$ cat config.mk
export PLATFORM = ihp-sg13g2
export DESIGN_NAME = timebase_generator
export DESIGN_NICKNAME = d
export VERILOG_FILES = /design/src/rtl/timebase_generator.sv
export SDC_FILE = /design/constraint.sdc
export NUM_CORES = 1
export LEC_CHECK = 0
export ABC_AREA = 1
export ABC_CLOCK_PERIOD_IN_PS = 2000
export BUFFER_PORTS_ARGS = -buffer_cell sg13g2_buf_2
export CORE_AREA = 18 18 138 141
export CTS_CLUSTER_DIAMETER = 150
export DETAILED_ROUTE_END_ITERATION = 16
export DIE_AREA = 0 0 156 159
export SKIP_CTS_REPAIR_TIMING = 1
export SYNTH_ARGS = -nofsm -noshare
export SYNTH_HDL_FRONTEND = slang
export SYNTH_SLANG_ARGS = --single-unit
$ cat constraint.sdc
create_clock -name clk -period 2 [get_ports clk]
set_input_delay 0.4 -clock clk [delete_from_list [all_inputs] [get_ports clk]]
set_output_delay 0.4 -clock clk [all_outputs]
set_load 0.05 [all_outputs]
$ cat src/rtl/timebase_generator.sv
// System timebase: derives single-cycle microsecond, millisecond and second strobes
// from clk, plus a seconds uptime counter, after a startup hold that gates ready.
`timescale 1ns/1ps

// state   | meaning
// STARTUP | counting the hold after reset; ticks quiet, en/clr ignored
// RUN     | prescaler cascade advancing while en=1
// PAUSE   | en was low: counters and uptime frozen, ticks quiet
module timebase_generator #(
   parameter int CLK_FREQUENCY = 10_000_000,
   parameter int US_PER_MS     = 1000,
   parameter int MS_PER_S      = 1000,
   parameter int STARTUP_US    = 100
) (
   input  logic        clk,
   input  logic        rstb,
   input  logic        en,
   input  logic        clr,
   output logic        ready,
   output logic        tick_us,
   output logic        tick_ms,
   output logic        tick_s,
   output logic [31:0] uptime_s
);

   localparam int US_DIV      = CLK_FREQUENCY / 1_000_000;
   localparam int STARTUP_CYC = STARTUP_US * US_DIV;
   localparam int PS_W = (US_DIV    > 1) ? $clog2(US_DIV)    : 1;
   localparam int US_W = (US_PER_MS > 1) ? $clog2(US_PER_MS) : 1;
   localparam int MS_W = (MS_PER_S  > 1) ? $clog2(MS_PER_S)  : 1;
   localparam int ST_W = (STARTUP_CYC > 0) ? $clog2(STARTUP_CYC + 1) : 1;

   typedef enum logic [1:0] {
      ST_STARTUP = 2'd0,
      ST_RUN     = 2'd1,
      ST_PAUSE   = 2'd2
   } state_t;

   state_t          state;
   state_t          state_nxt;
   logic [ST_W-1:0] st_cnt;
   logic [PS_W-1:0] ps_cnt;
   logic [US_W-1:0] us_cnt;
   logic [MS_W-1:0] ms_cnt;

   logic st_done;
   logic st_count;
   logic ready_set;
   logic cnt_clr;
   logic cnt_adv;
   logic ps_wrap;
   logic us_term;
   logic ms_term;

   assign st_done = (st_cnt == ST_W'(STARTUP_CYC));
   assign ps_wrap = (ps_cnt == PS_W'(US_DIV - 1));
   assign us_term = (us_cnt == US_W'(US_PER_MS - 1));
   assign ms_term = (ms_cnt == MS_W'(MS_PER_S - 1));

   always_ff @(posedge clk or negedge rstb) begin
      if (!rstb) begin
         state <= ST_STARTUP;
      end else begin
         state <= state_nxt;
      end
   end

   // clr holds the run/pause state, except that en=0 still forces PAUSE
   always_comb begin
      state_nxt = state;
      case (state)
         ST_STARTUP: if (st_done)      state_nxt = ST_RUN;
         ST_RUN:     if (!en)          state_nxt = ST_PAUSE;
         ST_PAUSE:   if (en && !clr)   state_nxt = ST_RUN;
         default:                      state_nxt = ST_STARTUP;
      endcase
   end

   // The edge that samples en=1 in PAUSE already counts, so en acts as a pure
   // clock enable for the cascade once the hold is over.
   always_comb begin
      st_count  = 1'b0;
      ready_set = 1'b0;
      cnt_clr   = 1'b0;
      cnt_adv   = 1'b0;
      case (state)
         ST_STARTUP: begin
            st_count  = !st_done;
            ready_set = st_done;
         end
         ST_RUN, ST_PAUSE: begin
            cnt_clr = clr;
            cnt_adv = en && !clr;
         end
         default: ;
      endcase
   end

   always_ff @(posedge clk or negedge rstb) begin
      if (!rstb) begin
         st_cnt <= '0;
         ready  <= 1'b0;
      end else begin
         if (st_count) begin
            st_cnt <= st_cnt + 1'b1;
         end
         if (ready_set) begin
            ready <= 1'b1;
         end
      end
   end

   always_ff @(posedge clk or negedge rstb) begin
      if (!rstb) begin
         ps_cnt   <= '0;
         us_cnt   <= '0;
         ms_cnt   <= '0;
         uptime_s <= '0;
         tick_us  <= 1'b0;
         tick_ms  <= 1'b0;
         tick_s   <= 1'b0;
      end else if (cnt_clr) begin
         ps_cnt   <= '0;
         us_cnt   <= '0;
         ms_cnt   <= '0;
         uptime_s <= '0;
         tick_us  <= 1'b0;
         tick_ms  <= 1'b0;
         tick_s   <= 1'b0;
      end else begin
         tick_us <= cnt_adv && ps_wrap;
         tick_ms <= cnt_adv && ps_wrap && us_term;
         tick_s  <= cnt_adv && ps_wrap && us_term && ms_term;
         if (cnt_adv) begin
            ps_cnt <= ps_wrap ? '0 : ps_cnt + 1'b1;
            if (ps_wrap) begin
               us_cnt <= us_term ? '0 : us_cnt + 1'b1;
               if (us_term) begin
                  ms_cnt <= ms_term ? '0 : ms_cnt + 1'b1;
                  if (ms_term) begin
                     uptime_s <= uptime_s + 32'd1;
                  end
               end
            end
         end
      end
   end

endmodule

* Word-level counts from Yosys, hierarchy flattened
Cells that the tools add are included.
Word-level totals: register bits 72, logic and storage cells 68, input bits 4
Operators by class: muxes and demuxes 28, equality and inequality tests 9, $add $sub $neg 5, reduce and logical (&&, ||, !) cells 16
Operator list (number):
- 32-bit 2-to-1 mux | 5
- 10-bit 2-to-1 mux | 9
- 32-bit by 1-bit adder with 32-bit output, second input constant | 1
- 10-bit by 1-bit adder with 10-bit output, second input constant | 3
- 10-bit equality test, second input constant | 3
- 4-bit 2-to-1 mux | 3
- 2-bit nonzero test | 4
- 1-bit 2-to-1 mux | 7
- 2-bit 2-to-1 mux | 3
- 2-bit inequality test, second input constant | 3
- 2-bit case mux with 3 select lines | 1
- 3-bit AND reduction | 2
- 4-bit by 1-bit adder with 4-bit output, second input constant | 1
- 4-bit equality test, second input constant | 1
- 1-bit logical AND | 4
- 4-bit AND reduction | 1
- 2-bit by 1-bit equality test with 1-bit output, second input constant | 1
- 2-bit equality test, second input constant | 1
- 1-bit logical NOT | 2
- 2-bit logical NOT | 1
- 2-bit AND reduction | 1
- 2-bit OR reduction | 1

* Depth between registers and ports, before layout
Gate-level depths: netlist (run 1).
word-level depth 7, gate-level depth with buffers 14, gate-level depth less buffers 13

* Worst setup path after synthesis (run 1)
OpenSTA, ideal clock, no wires.
path kind input -> register, start input clr, end register uptime_s[31], slack 0.357 ns, stages on the path 12, data arrival time 1.525 ns, cells stage by stage inv_2 nand2_1 nor2_2 nand2_2 nor2_2 buf_8 nand3b_1 nor3_2 nand3_1 nor2_1 nand2_1 nor2b_1
Between the ends: cells in the longest elaborated chain, start to end 5, elaborated cells on any way between the ends 10, classes of those cells 3 x mux; 7 x reduce/logical
RTL lines:
- start, declared | line 18 | input logic clr,
- 1-bit logical NOT | line 93 | cnt_adv = en && !clr;
- 1-bit logical AND | line 93
- 1-bit 2-to-1 mux | line 86 | case (state)
- 2-bit nonzero test (no line)
- 4-bit AND reduction (no line)
- end signal, assigned | line 141 | uptime_s <= uptime_s + 32'd1;
- end, declared | line 23 | output logic [31:0] uptime_s
Several ways; a longest one is shown, not always the timed one. A chain may end at the register's enable or synchronous reset.

* Final worst setup path (run 1)
start register uptime_s[1], end register uptime_s[13]
Between the ends: cells in the longest elaborated chain, start to end 6
RTL lines:
- 32-bit by 1-bit adder with 32-bit output | line 141
- 32-bit 2-to-1 mux | line 140 | if (ms_term) begin
- 32-bit 2-to-1 mux | line 138 | if (us_term) begin
- 32-bit 2-to-1 mux | line 136 | if (ps_wrap) begin
- 32-bit 2-to-1 mux | line 134 | if (cnt_adv) begin
- 32-bit 2-to-1 mux | line 122 | end else if (cnt_clr) begin
No other way between the ends. The select of a mux whose other input is x is not followed.

==> results of run 1 <==
metrics by stage:
stage	utilization, %	instance area [um^2]	total power (uW)	hold WS [ns]	setup WS [ns]
6_report	50.1	7250	3040	0.276	0.372
5_1_grt	50.1	7250	3140	0.268	0.119
4_1_cts	50.1	7250	3070	0.264	0.384
3_5_place_dp	47.1	6810	2060	0.268	0.155
3_3_place_gp	47.1	6810	2060	0.268	0.219
2_1_floorplan	-	6350	2020	0.256	0.357
cell usage in the layout (no fill, tap or decap), types with 3 or more instances in the layout:
cell type	instances
a21oi_1	28
a221oi_1	3
and2_1	5
buf_1	22
buf_2	41
buf_8	16
dfrbpq_1	72
inv_1	67
nand2_1	63
nand2b_1	6
nand3_1	17
nand4_1	4
nor2_1	56
nor2_2	6
nor2b_1	12
nor3_1	32
nor3_2	4
nor4_1	3
o21ai_1	14
xnor2_1	9
worst max-delay path: cells and delay by family, from the launching register on:
family | cells | cell delay [ns]
and+or+nand+nor | 12 | 1.29
DFF | 1 | 0.22
final cells by class:
cell class                      instances  area (um^2)  area share [%]
Sequential cell                        72         3530            48.7
Multi-Input combinational cell        273         2430            33.5
Timing Repair Buffer                   63          532            7.33
Clock buffer                           17          392            5.41
Inverter                               60          328            4.53
Clock inverter                          8         43.5           0.601
where the power goes:
group | switching [uW] | internal (uW) | total, uW
clock | 387 | 614 | 1000
combinational | 56.5 | 23.6 | 80.2
sequential | 11.4 | 1950 | 1960
total | 455 | 2590 | 3040
layer usage:
metal	vias up	global-route usage, %
Metal1	1538	-
Metal2	1291	13.8
Metal3	43	9.57
Metal4	0	0
Metal5	-	0
flip-flops by register name, indices dropped and copies added (netlist names):
signal,cells
tick_us,1
ready,1
state,2
uptime_s,32
tick_ms,1
ms_cnt,10
tick_s,1
st_cnt,10
ps_cnt,4
us_cnt,10
cells by family (layout without fill, tap and decap cells):
logic type | after synthesis | in the layout | share of synthesized area (%)
buffers and inverters | 66 | 148 | 6.23
AND/OR/NAND/NOR | 216 | 216 | 28.8
XOR/XNOR | 11 | 11 | 2.52
flip-flops | 72 | 72 | 55.6
AO/OA/AOI/OAI | 46 | 46 | 6.86
worst max path at each step:
stage,start,endpoint,slack [ns],cells after the start
detailed placement,clr,uptime_s[6]$_DFFE_PN0P_,0.16,14
global route,uptime_s[1]$_DFFE_PN0P_,uptime_s[13]$_DFFE_PN0P_,0.12,12
finish,uptime_s[1]$_DFFE_PN0P_,uptime_s[13]$_DFFE_PN0P_,0.37,12
floorplan,clr,uptime_s[31]$_DFFE_PN0P_,0.36,12
CTS,state[0]$_DFFE_PN0P_,uptime_s[6]$_DFFE_PN0P_,0.38,12
global placement,clr,uptime_s[31]$_DFFE_PN0P_,0.22,12
==> impl_metrics.py, run 1 <==
metrics = {
    "floorplanning": {
        "fp.dieW_um": 156,
        "dieArea_um2": 24800,
        "initial_utilization_pct": 43.9,
        "die_h_um": 159,
        "io_pins": 40,
        "rows": 32,
        "nWellTaps": 0,
        "coreArea_um2": 14500,
    },
    "synth": {
        "yosysUniqueCellTypes": 28,
        "ys_ff_latch": 72,
        "synthFlopType": "dfrbpq_1",
        "yosysSeqAreaShare_pct": 55.6,
        "synth_area_um2": 6350,
        "ys.warnings.count": 1,
        "synth_area_leader_cell": "dfrbpq_1",
        "synth_nets": 415,
        "yosysMostFrequentCell": "dfrbpq_1",
        "synth_common_cells": "dfrbpq_1, nand2_1, inv_1",
        "synth_top_area_share_pct": 55.6,
        "syn-mean-instance-area_um2": 15.4,
        "yosys-top-cells-area": "dfrbpq_1, nand2_1, nor2_1",
        "netlist_instances": 411,
    },
    "critical_path": {
        "cp-end-kind": "register",
        "cp_cell_sequence": "nand2_1 > nor2b_1 > nand2_1 > nor2b_1 > nand3_1 > nor3_1 > nand3_1 > nor3_1 > nand2_1 > nand2b_1 > nand2_1 > nor2b_1",
        "cp_slowest_stage_delay_ns": 0.23,
        "path_max_fanout": 4,
        "rr_worst_depth": 12,
        "cp_data_arrival_time_ns": 1.84,
        "timing.rr.end": "uptime_s[13]$_DFFE_PN0P_",
        "reg2reg_from": "uptime_s[1]$_DFFE_PN0P_",
        "critPathKind": "reg2reg",
        "reg2reg_slack_ns": 0.37,
        "slowest_stage": "nor3_1",
        "cp-start-kind": "register",
        "crit_required_ns": 2.21,
        "worst_path_most_repeated_cell": "nand2_1",
    },
    "clocking": {
        "cts_tree": "built",
        "cts-root-buf": "buf_4",
        "clock_sinks": 72,
        "htreeDepth": 4,
        "cts_made_buffers": 17,
        "clk_pin_slew_ns": 0.03,
        "clk_latency_ns": 0.34,
        "cts_buffer_depth": 2,
    },
    "final_layout": {
        "fin_nets": 491,
        "syn2layout_area_growth_pct": 14.2,
        "finalNonFillerCells": 493,
        "num_antenna_cells": 0,
        "fillCellCount": 839,
        "layout-drive-gt1-share_pct": 14.8,
    },
    "sta": {
        "setup_tns_ns": 0,
        "drv_slew": 0,
        "max-slew-margin-rel_pct": 87.5,
        "setup_viol": 0,
        "skew_ns": 0.00989,
        "period_needed_ns": 1.63,
        "fmax_ghz": 0.614,
        "rsz0062_at_grt": "no",
        "finalHoldViolCount": 0,
        "worst_slew_pin_slew_ns": 0.313,
        "post-route-period-util_pct": 81.4,
        "drv_fanout": 1,
    },
    "pwr": {
        "p_leak_uw": 0.485,
        "irDropWorstVdd_mv": 4.06,
        "power_density_nw_per_um2": 420,
    },
    "place": {
        "place.gp.congestion": 0.462,
        "dpl.hpwl_um": 7690,
        "dp.cells": 468,
        "port_buffers": 39,
    },
    "detailed_routing": {
        "drc": 0,
        "dr_wl_metal4_um": 196,
        "drt_pass1_iterations": 4,
        "drt.antenna.violating_nets": 0,
        "routed_wl_um": 9930,
        "wl_per_cell_um": 20.1,
        "drtIter0Drc": 154,
        "routed_via_density": 5.83,
        "wl_metal3_um": 4680,
        "metal2Wirelength_um": 5060,
        "top_layer": "Metal4",
        "vias": 2872,
    },
    "outcome": {
        "violations": "fanout limit",
        "status": "finished with violations",
    },
    "min_path": {
        "min_to": "state[0]$_DFFE_PN0P_",
        "whs_path_depth": 3,
        "min_path_type": "in2reg",
        "hp-start": "en",
    },
    "global_routing": {
        "grt_pass1_wl_um": 16600,
        "antenna_found_initial": 0,
        "grt_max_degree": 17,
        "grt.total_usage_pct": 5.75,
        "grt_pass1_vias": 2883,
        "overflow": 0,
    },
    "flow_run": {
        "cap_violations": 0,
    },
}
(Power assumes the default switching activity.)
==> inputs of run 2 (changes only) <==
- ABC_AREA: 1 -> 0
- ABC_CLOCK_PERIOD_IN_PS: 2000 -> 1350
- CORE_AREA: 18 18 138 141 -> 18 18 147 150
- DIE_AREA: 0 0 156 159 -> 0 0 165 168
- PLACE_DENSITY: unset -> 0.66
- clock period: 2 -> 1.35 ns (I/O delays scaled with it)
==> impl_metrics.py, run 2 <==
metrics = {
    "outcome": {
        "status": "finished with violations",
        "violations": "fanout limit, setup timing",
    },
    "final_layout": {
        "regMostFlops": "uptime_s",
        "final_cell_mix": "buf_1, buf_2, dfrbpq_1",
        "final_common_cell": "buf_1",
        "num_antenna_cells": 0,
        "layout-drive-gt1-share_pct": 24.0,
        "syn2layout_area_growth_pct": 26.9,
        "fin_nets": 604,
        "finalNonFillerCells": 613,
        "postLayoutCoreUtil_pct": 55.9,
        "fillCellCount": 906,
        "largest_reg_flops": 32,
    },
    "place": {
        "dpl.hpwl_um": 10100,
        "port_buffers": 39,
        "dp.cells": 551,
        "place.gp.congestion": 0.448,
        "dp_slack_ns": -0.0855,
    },
    "detailed_routing": {
        "routed_wl_um": 13800,
        "drt_pass1_iterations": 4,
        "drtIter0Drc": 194,
        "routed_via_density": 5.94,
        "drt.antenna.violating_nets": 0,
        "vias": 3641,
        "drc": 0,
        "wl_per_cell_um": 22.6,
    },
    "synth": {
        "synthFlopType": "dfrbpq_1",
        "netlist_instances": 427,
        "syn-mean-instance-area_um2": 17.0,
        "synth_nets": 431,
        "yosys-top-cells-area": "dfrbpq_1, mux2_1, nor2_1",
        "synth_area_leader_cell": "dfrbpq_1",
        "yosysMostFrequentCell": "dfrbpq_1",
        "ys_ff_latch": 72,
        "yosysUniqueCellTypes": 37,
        "synth_common_cells": "dfrbpq_1, nor2_1, nand2_1",
        "ys.warnings.count": 1,
        "synth_top_area_share_pct": 48.5,
        "synth_area_um2": 7280,
        "yosysSeqAreaShare_pct": 48.5,
    },
    "min_path": {
        "min_to": "state[0]$_DFFE_PN0P_",
        "min_path_type": "in2reg",
        "hp-start": "en",
        "whs_path_depth": 4,
    },
    "global_routing": {
        "grt_pass1_wl_um": 22100,
        "grt_max_degree": 17,
        "overflow": 0,
        "grt_pass1_vias": 3620,
        "grt.total_usage_pct": 6.83,
        "antenna_found_initial": 0,
    },
    "sta": {
        "skew_ns": 0.00399,
        "drv_slew": 0,
        "setup_ws_ns": -0.0180,
        "finalHoldViolCount": 0,
        "worst_slew_pin_slew_ns": 0.266,
        "rsz0062_at_grt": "yes",
        "setup_viol": 6,
        "drv_fanout": 1,
        "whs_ns": 0.190,
        "post-route-period-util_pct": 101,
        "fmax_ghz": 0.731,
        "setup_tns_ns": -0.0584,
        "period_needed_ns": 1.37,
        "max-slew-margin-rel_pct": 89.4,
    },
    "floorplanning": {
        "io_pins": 40,
        "rows": 34,
        "coreArea_um2": 16500,
        "initial_utilization_pct": 44.0,
        "die_h_um": 168,
        "fp.dieW_um": 165,
        "nWellTaps": 0,
        "dieArea_um2": 27700,
    },
    "clocking": {
        "clk_pin_slew_ns": 0.03,
        "cts_made_buffers": 17,
        "cts_buffer_depth": 2,
        "clock_sinks": 72,
        "cts-root-buf": "buf_4",
        "clk_latency_ns": 0.33,
        "cts_tree": "built",
        "htreeDepth": 4,
    },
    "critical_path": {
        "rr_worst_depth": 8,
        "timing.rr.end": "uptime_s[25]$_DFFE_PN0P_",
        "critPathKind": "reg2reg",
        "reg2reg_from": "uptime_s[1]$_DFFE_PN0P_",
        "cp_data_arrival_time_ns": 1.59,
        "reg2reg_slack_ns": -0.02,
        "crit_required_ns": 1.57,
        "cp-start-kind": "register",
        "path_max_fanout": 7,
        "cp-end-kind": "register",
    },
    "pwr": {
        "irDropWorstVdd_mv": 14.3,
        "p_leak_uw": 0.511,
        "power_density_nw_per_um2": 593,
    },
    "flow_run": {
        "cap_violations": 0,
    },
}
[run 2: cell types whose count changed in the layout (fill, tap and decap cells not counted), sizes merged, moves of 11 or more]
cell,delta
and2,+11
buf,+126
inv,-43
mux2,+18
nand2,-33
nand4,+15
nor2,-19
nor3,-15
o21ai,+16
[run 2: logic make-up (layout without fill, tap and decap cells)]
| group | Yosys count | after routing | share of synthesized area (%) |
|---|---|---|---|
| AO/OA/AOI/OAI | 61 | 61 | 7.98 |
| XOR/XNOR | 20 | 20 | 3.99 |
| buffers and inverters | 45 | 231 | 6.75 |
| flip-flops | 72 | 72 | 48.5 |
| multiplexers | 18 | 18 | 4.49 |
| AND/OR/NAND/NOR | 211 | 211 | 28.3 |
[run 2: worst max-delay path by stage]
stage	start	to	slack [ns]	cells past startpoint
2_1_floorplan	uptime_s[4]$_DFFE_PN0P_	uptime_s[25]$_DFFE_PN0P_	-0.05	7
4_1_cts	uptime_s[7]$_DFFE_PN0P_	uptime_s[23]$_DFFE_PN0P_	-0.15	8
3_5_place_dp	en	uptime_s[28]$_DFFE_PN0P_	-0.09	9
6_report	uptime_s[1]$_DFFE_PN0P_	uptime_s[25]$_DFFE_PN0P_	-0.02	8
5_1_grt	state[0]$_DFFE_PN0P_	uptime_s[15]$_DFFE_PN0P_	-0.12	10
3_3_place_gp	ms_cnt[9]$_DFFE_PN0P_	uptime_s[12]$_DFFE_PN0P_	-0.09	6
[run 2: per-stage QoR]
step	area [um^2]	power (uW)
2_1_floorplan	7360	3700
6_report	9240	5480
5_1_grt	9240	5710
3_3_place_gp	8260	3890
3_5_place_dp	8260	3930
4_1_cts	8750	5500
[run 2: where the power goes]
| group | internal (uW) | total, uW | switching (uW) |
|---|---|---|---|
| clock network | 969 | 1570 | 606 |
| registers | 3170 | 3280 | 110 |
| logic | 258 | 626 | 368 |
[run 2: cell type report]
class / count / area [um^2] / area share (%)
inverter: 17 / 103 / 1.12
timing repair buffer: 182 / 1700 / 18.4
clock buffer: 24 / 443 / 4.79
clock inverter: 8 / 43.5 / 0.471
multi-input combinational: 310 / 3390 / 36.7
sequential: 72 / 3560 / 38.5
[run 2: critical path, stage by stage, from the launching register on]
cell and delay, ns:
dfrbpq_2 0.18, nand4_1 0.11, buf_4 0.11, nor4_2 0.13
buf_2 0.13, nand3_1 0.12, buf_8 0.12, nor4_2 0.16
mux2_1 0.19
[run 2: layer usage]
layer   up-vias  routed length (um)  GRT usage [%]  part of all wire [%]
Metal5        -                  14              0                  0.10
Metal4        2                 373              0                   2.7
Metal3       77                5440           10.2                    39
Metal2     1648                7990           17.9                    58
Metal1     1914                   -              -                     -
==> inputs of run 3 (changes only) <==
- SKIP_LAST_GASP: unset -> 1
==> impl_metrics.py, run 3 (synthesis gave the netlist of run 2 again) <==
metrics = {
    "critical_path": {
        "crit_required_ns": 1.57,
        "slowest_stage": "mux2_1",
        "cp_cell_sequence": "nand4_1 > buf_4 > nor4_2 > buf_2 > nand3_1 > buf_8 > nor4_2 > mux2_1",
        "rr_worst_depth": 8,
        "timing.rr.end": "uptime_s[25]$_DFFE_PN0P_",
        "cp-end-kind": "register",
        "path_max_fanout": 7,
        "worst_path_most_repeated_cell": "nor4_2",
        "cp_slowest_stage_delay_ns": 0.19,
        "reg2reg_from": "uptime_s[1]$_DFFE_PN0P_",
        "critPathKind": "reg2reg",
        "cp-start-kind": "register",
        "reg2reg_slack_ns": -0.02,
        "cp_data_arrival_time_ns": 1.58,
    },
    "sta": {
        "setup_ws_ns": -0.0168,
        "max-slew-margin-rel_pct": 89.6,
        "setup_viol": 5,
        "worst_slew_pin_slew_ns": 0.261,
        "drv_fanout": 1,
        "fmax_ghz": 0.732,
        "whs_ns": 0.192,
        "finalHoldViolCount": 0,
        "drv_slew": 0,
        "rsz0062_at_grt": "yes",
        "skew_ns": 0.00415,
        "period_needed_ns": 1.37,
        "post-route-period-util_pct": 101,
        "setup_tns_ns": -0.0462,
    },
    "global_routing": {
        "grt_pass1_wl_um": 22100,
        "grt.total_usage_pct": 6.83,
        "antenna_found_initial": 0,
        "grt_max_degree": 17,
        "overflow": 0,
        "grt_pass1_vias": 3620,
    },
    "final_layout": {
        "final_common_cell": "buf_1",
        "fillCellCount": 907,
        "final_cell_mix": "buf_1, buf_2, dfrbpq_1",
        "syn2layout_area_growth_pct": 26.9,
        "num_antenna_cells": 0,
        "regMostFlops": "uptime_s",
        "postLayoutCoreUtil_pct": 55.9,
        "fin_nets": 604,
        "largest_reg_flops": 32,
        "layout-drive-gt1-share_pct": 23.8,
    },
    "detailed_routing": {
        "drt.antenna.violating_nets": 0,
        "drc": 0,
        "drt_pass1_iterations": 4,
        "wl_per_cell_um": 22.6,
        "routed_wl_um": 13900,
        "metal2Wirelength_um": 7940,
        "routed_via_density": 5.91,
        "drtIter0Drc": 187,
        "wl_metal3_um": 5500,
        "dr_wl_metal4_um": 423,
        "vias": 3620,
    },
    "place": {
        "dp_slack_ns": -0.0855,
        "port_buffers": 39,
        "place.gp.congestion": 0.448,
        "dpl.hpwl_um": 10100,
    },
    "flow_run": {
        "cap_violations": 0,
    },
    "pwr": {
        "irDropWorstVdd_mv": 14.3,
        "power_density_nw_per_um2": 593,
        "p_leak_uw": 0.511,
    },
    "clocking": {
        "cts_tree": "built",
        "cts-root-buf": "buf_4",
        "clk_latency_ns": 0.33,
        "clock_sinks": 72,
        "cts_buffer_depth": 2,
        "htreeDepth": 4,
        "cts_made_buffers": 17,
        "clk_pin_slew_ns": 0.03,
    },
    "min_path": {
        "hp-start": "en",
        "min_to": "state[0]$_DFFE_PN0P_",
        "whs_path_depth": 4,
        "min_path_type": "in2reg",
    },
    "floorplanning": {
        "rows": 34,
        "die_h_um": 168,
        "dieArea_um2": 27700,
        "fp.dieW_um": 165,
        "coreArea_um2": 16500,
        "io_pins": 40,
        "nWellTaps": 0,
        "initial_utilization_pct": 44.0,
    },
    "outcome": {
        "status": "finished with violations",
        "violations": "fanout limit, setup timing",
    },
}
run 3: metrics by stage:
step,cell area (um^2),std cells,power [uW]
after floorplan,7360,427,3700
after global placement,8260,551,3890
after detailed placement,8260,551,3930
after CTS,8750,583,5500
after global routing,9240,613,5710
final,9240,613,5480
run 3: area by class of cell:
cell class	instances	area (um^2)	area share, %
Timing Repair Buffer	182	1700	18.4
Inverter	17	103	1.12
Clock inverter	8	43.5	0.471
Multi-Input combinational cell	310	3390	36.7
Clock buffer	24	443	4.79
Sequential cell	72	3560	38.6
run 3: how the worst max path moves through the flow:
stage	startpoint	end	slack, ns
3_3_place_gp	ms_cnt[9]$_DFFE_PN0P_	uptime_s[12]$_DFFE_PN0P_	-0.09
2_1_floorplan	uptime_s[4]$_DFFE_PN0P_	uptime_s[25]$_DFFE_PN0P_	-0.05
3_5_place_dp	en	uptime_s[28]$_DFFE_PN0P_	-0.09
5_1_grt	state[0]$_DFFE_PN0P_	uptime_s[15]$_DFFE_PN0P_	-0.12
6_report	uptime_s[1]$_DFFE_PN0P_	uptime_s[25]$_DFFE_PN0P_	-0.02
4_1_cts	uptime_s[7]$_DFFE_PN0P_	uptime_s[23]$_DFFE_PN0P_	-0.15
run 3: critical path, delay by kind of cell (launching register included):
family | cells | cell delay, ns
muxes | 1 | 0.19
and+or+nand+nor | 4 | 0.52
buffers and inverters | 3 | 0.35
DFF | 1 | 0.18
run 3: layer usage:
| metal | up-vias | GRT usage [%] | share of wire (%) |
|---|---|---|---|
| Metal5 | - | 0 | 0 |
| Metal4 | 0 | 0 | 3.1 |
| Metal3 | 74 | 10.2 | 40 |
| Metal2 | 1632 | 17.9 | 57 |
| Metal1 | 1914 | - | - |
run 3: power breakdown:
group | switching [uW] | internal [uW] | total, uW
Combinational | 368 | 258 | 626
Clock | 604 | 968 | 1570
Sequential | 110 | 3170 | 3280
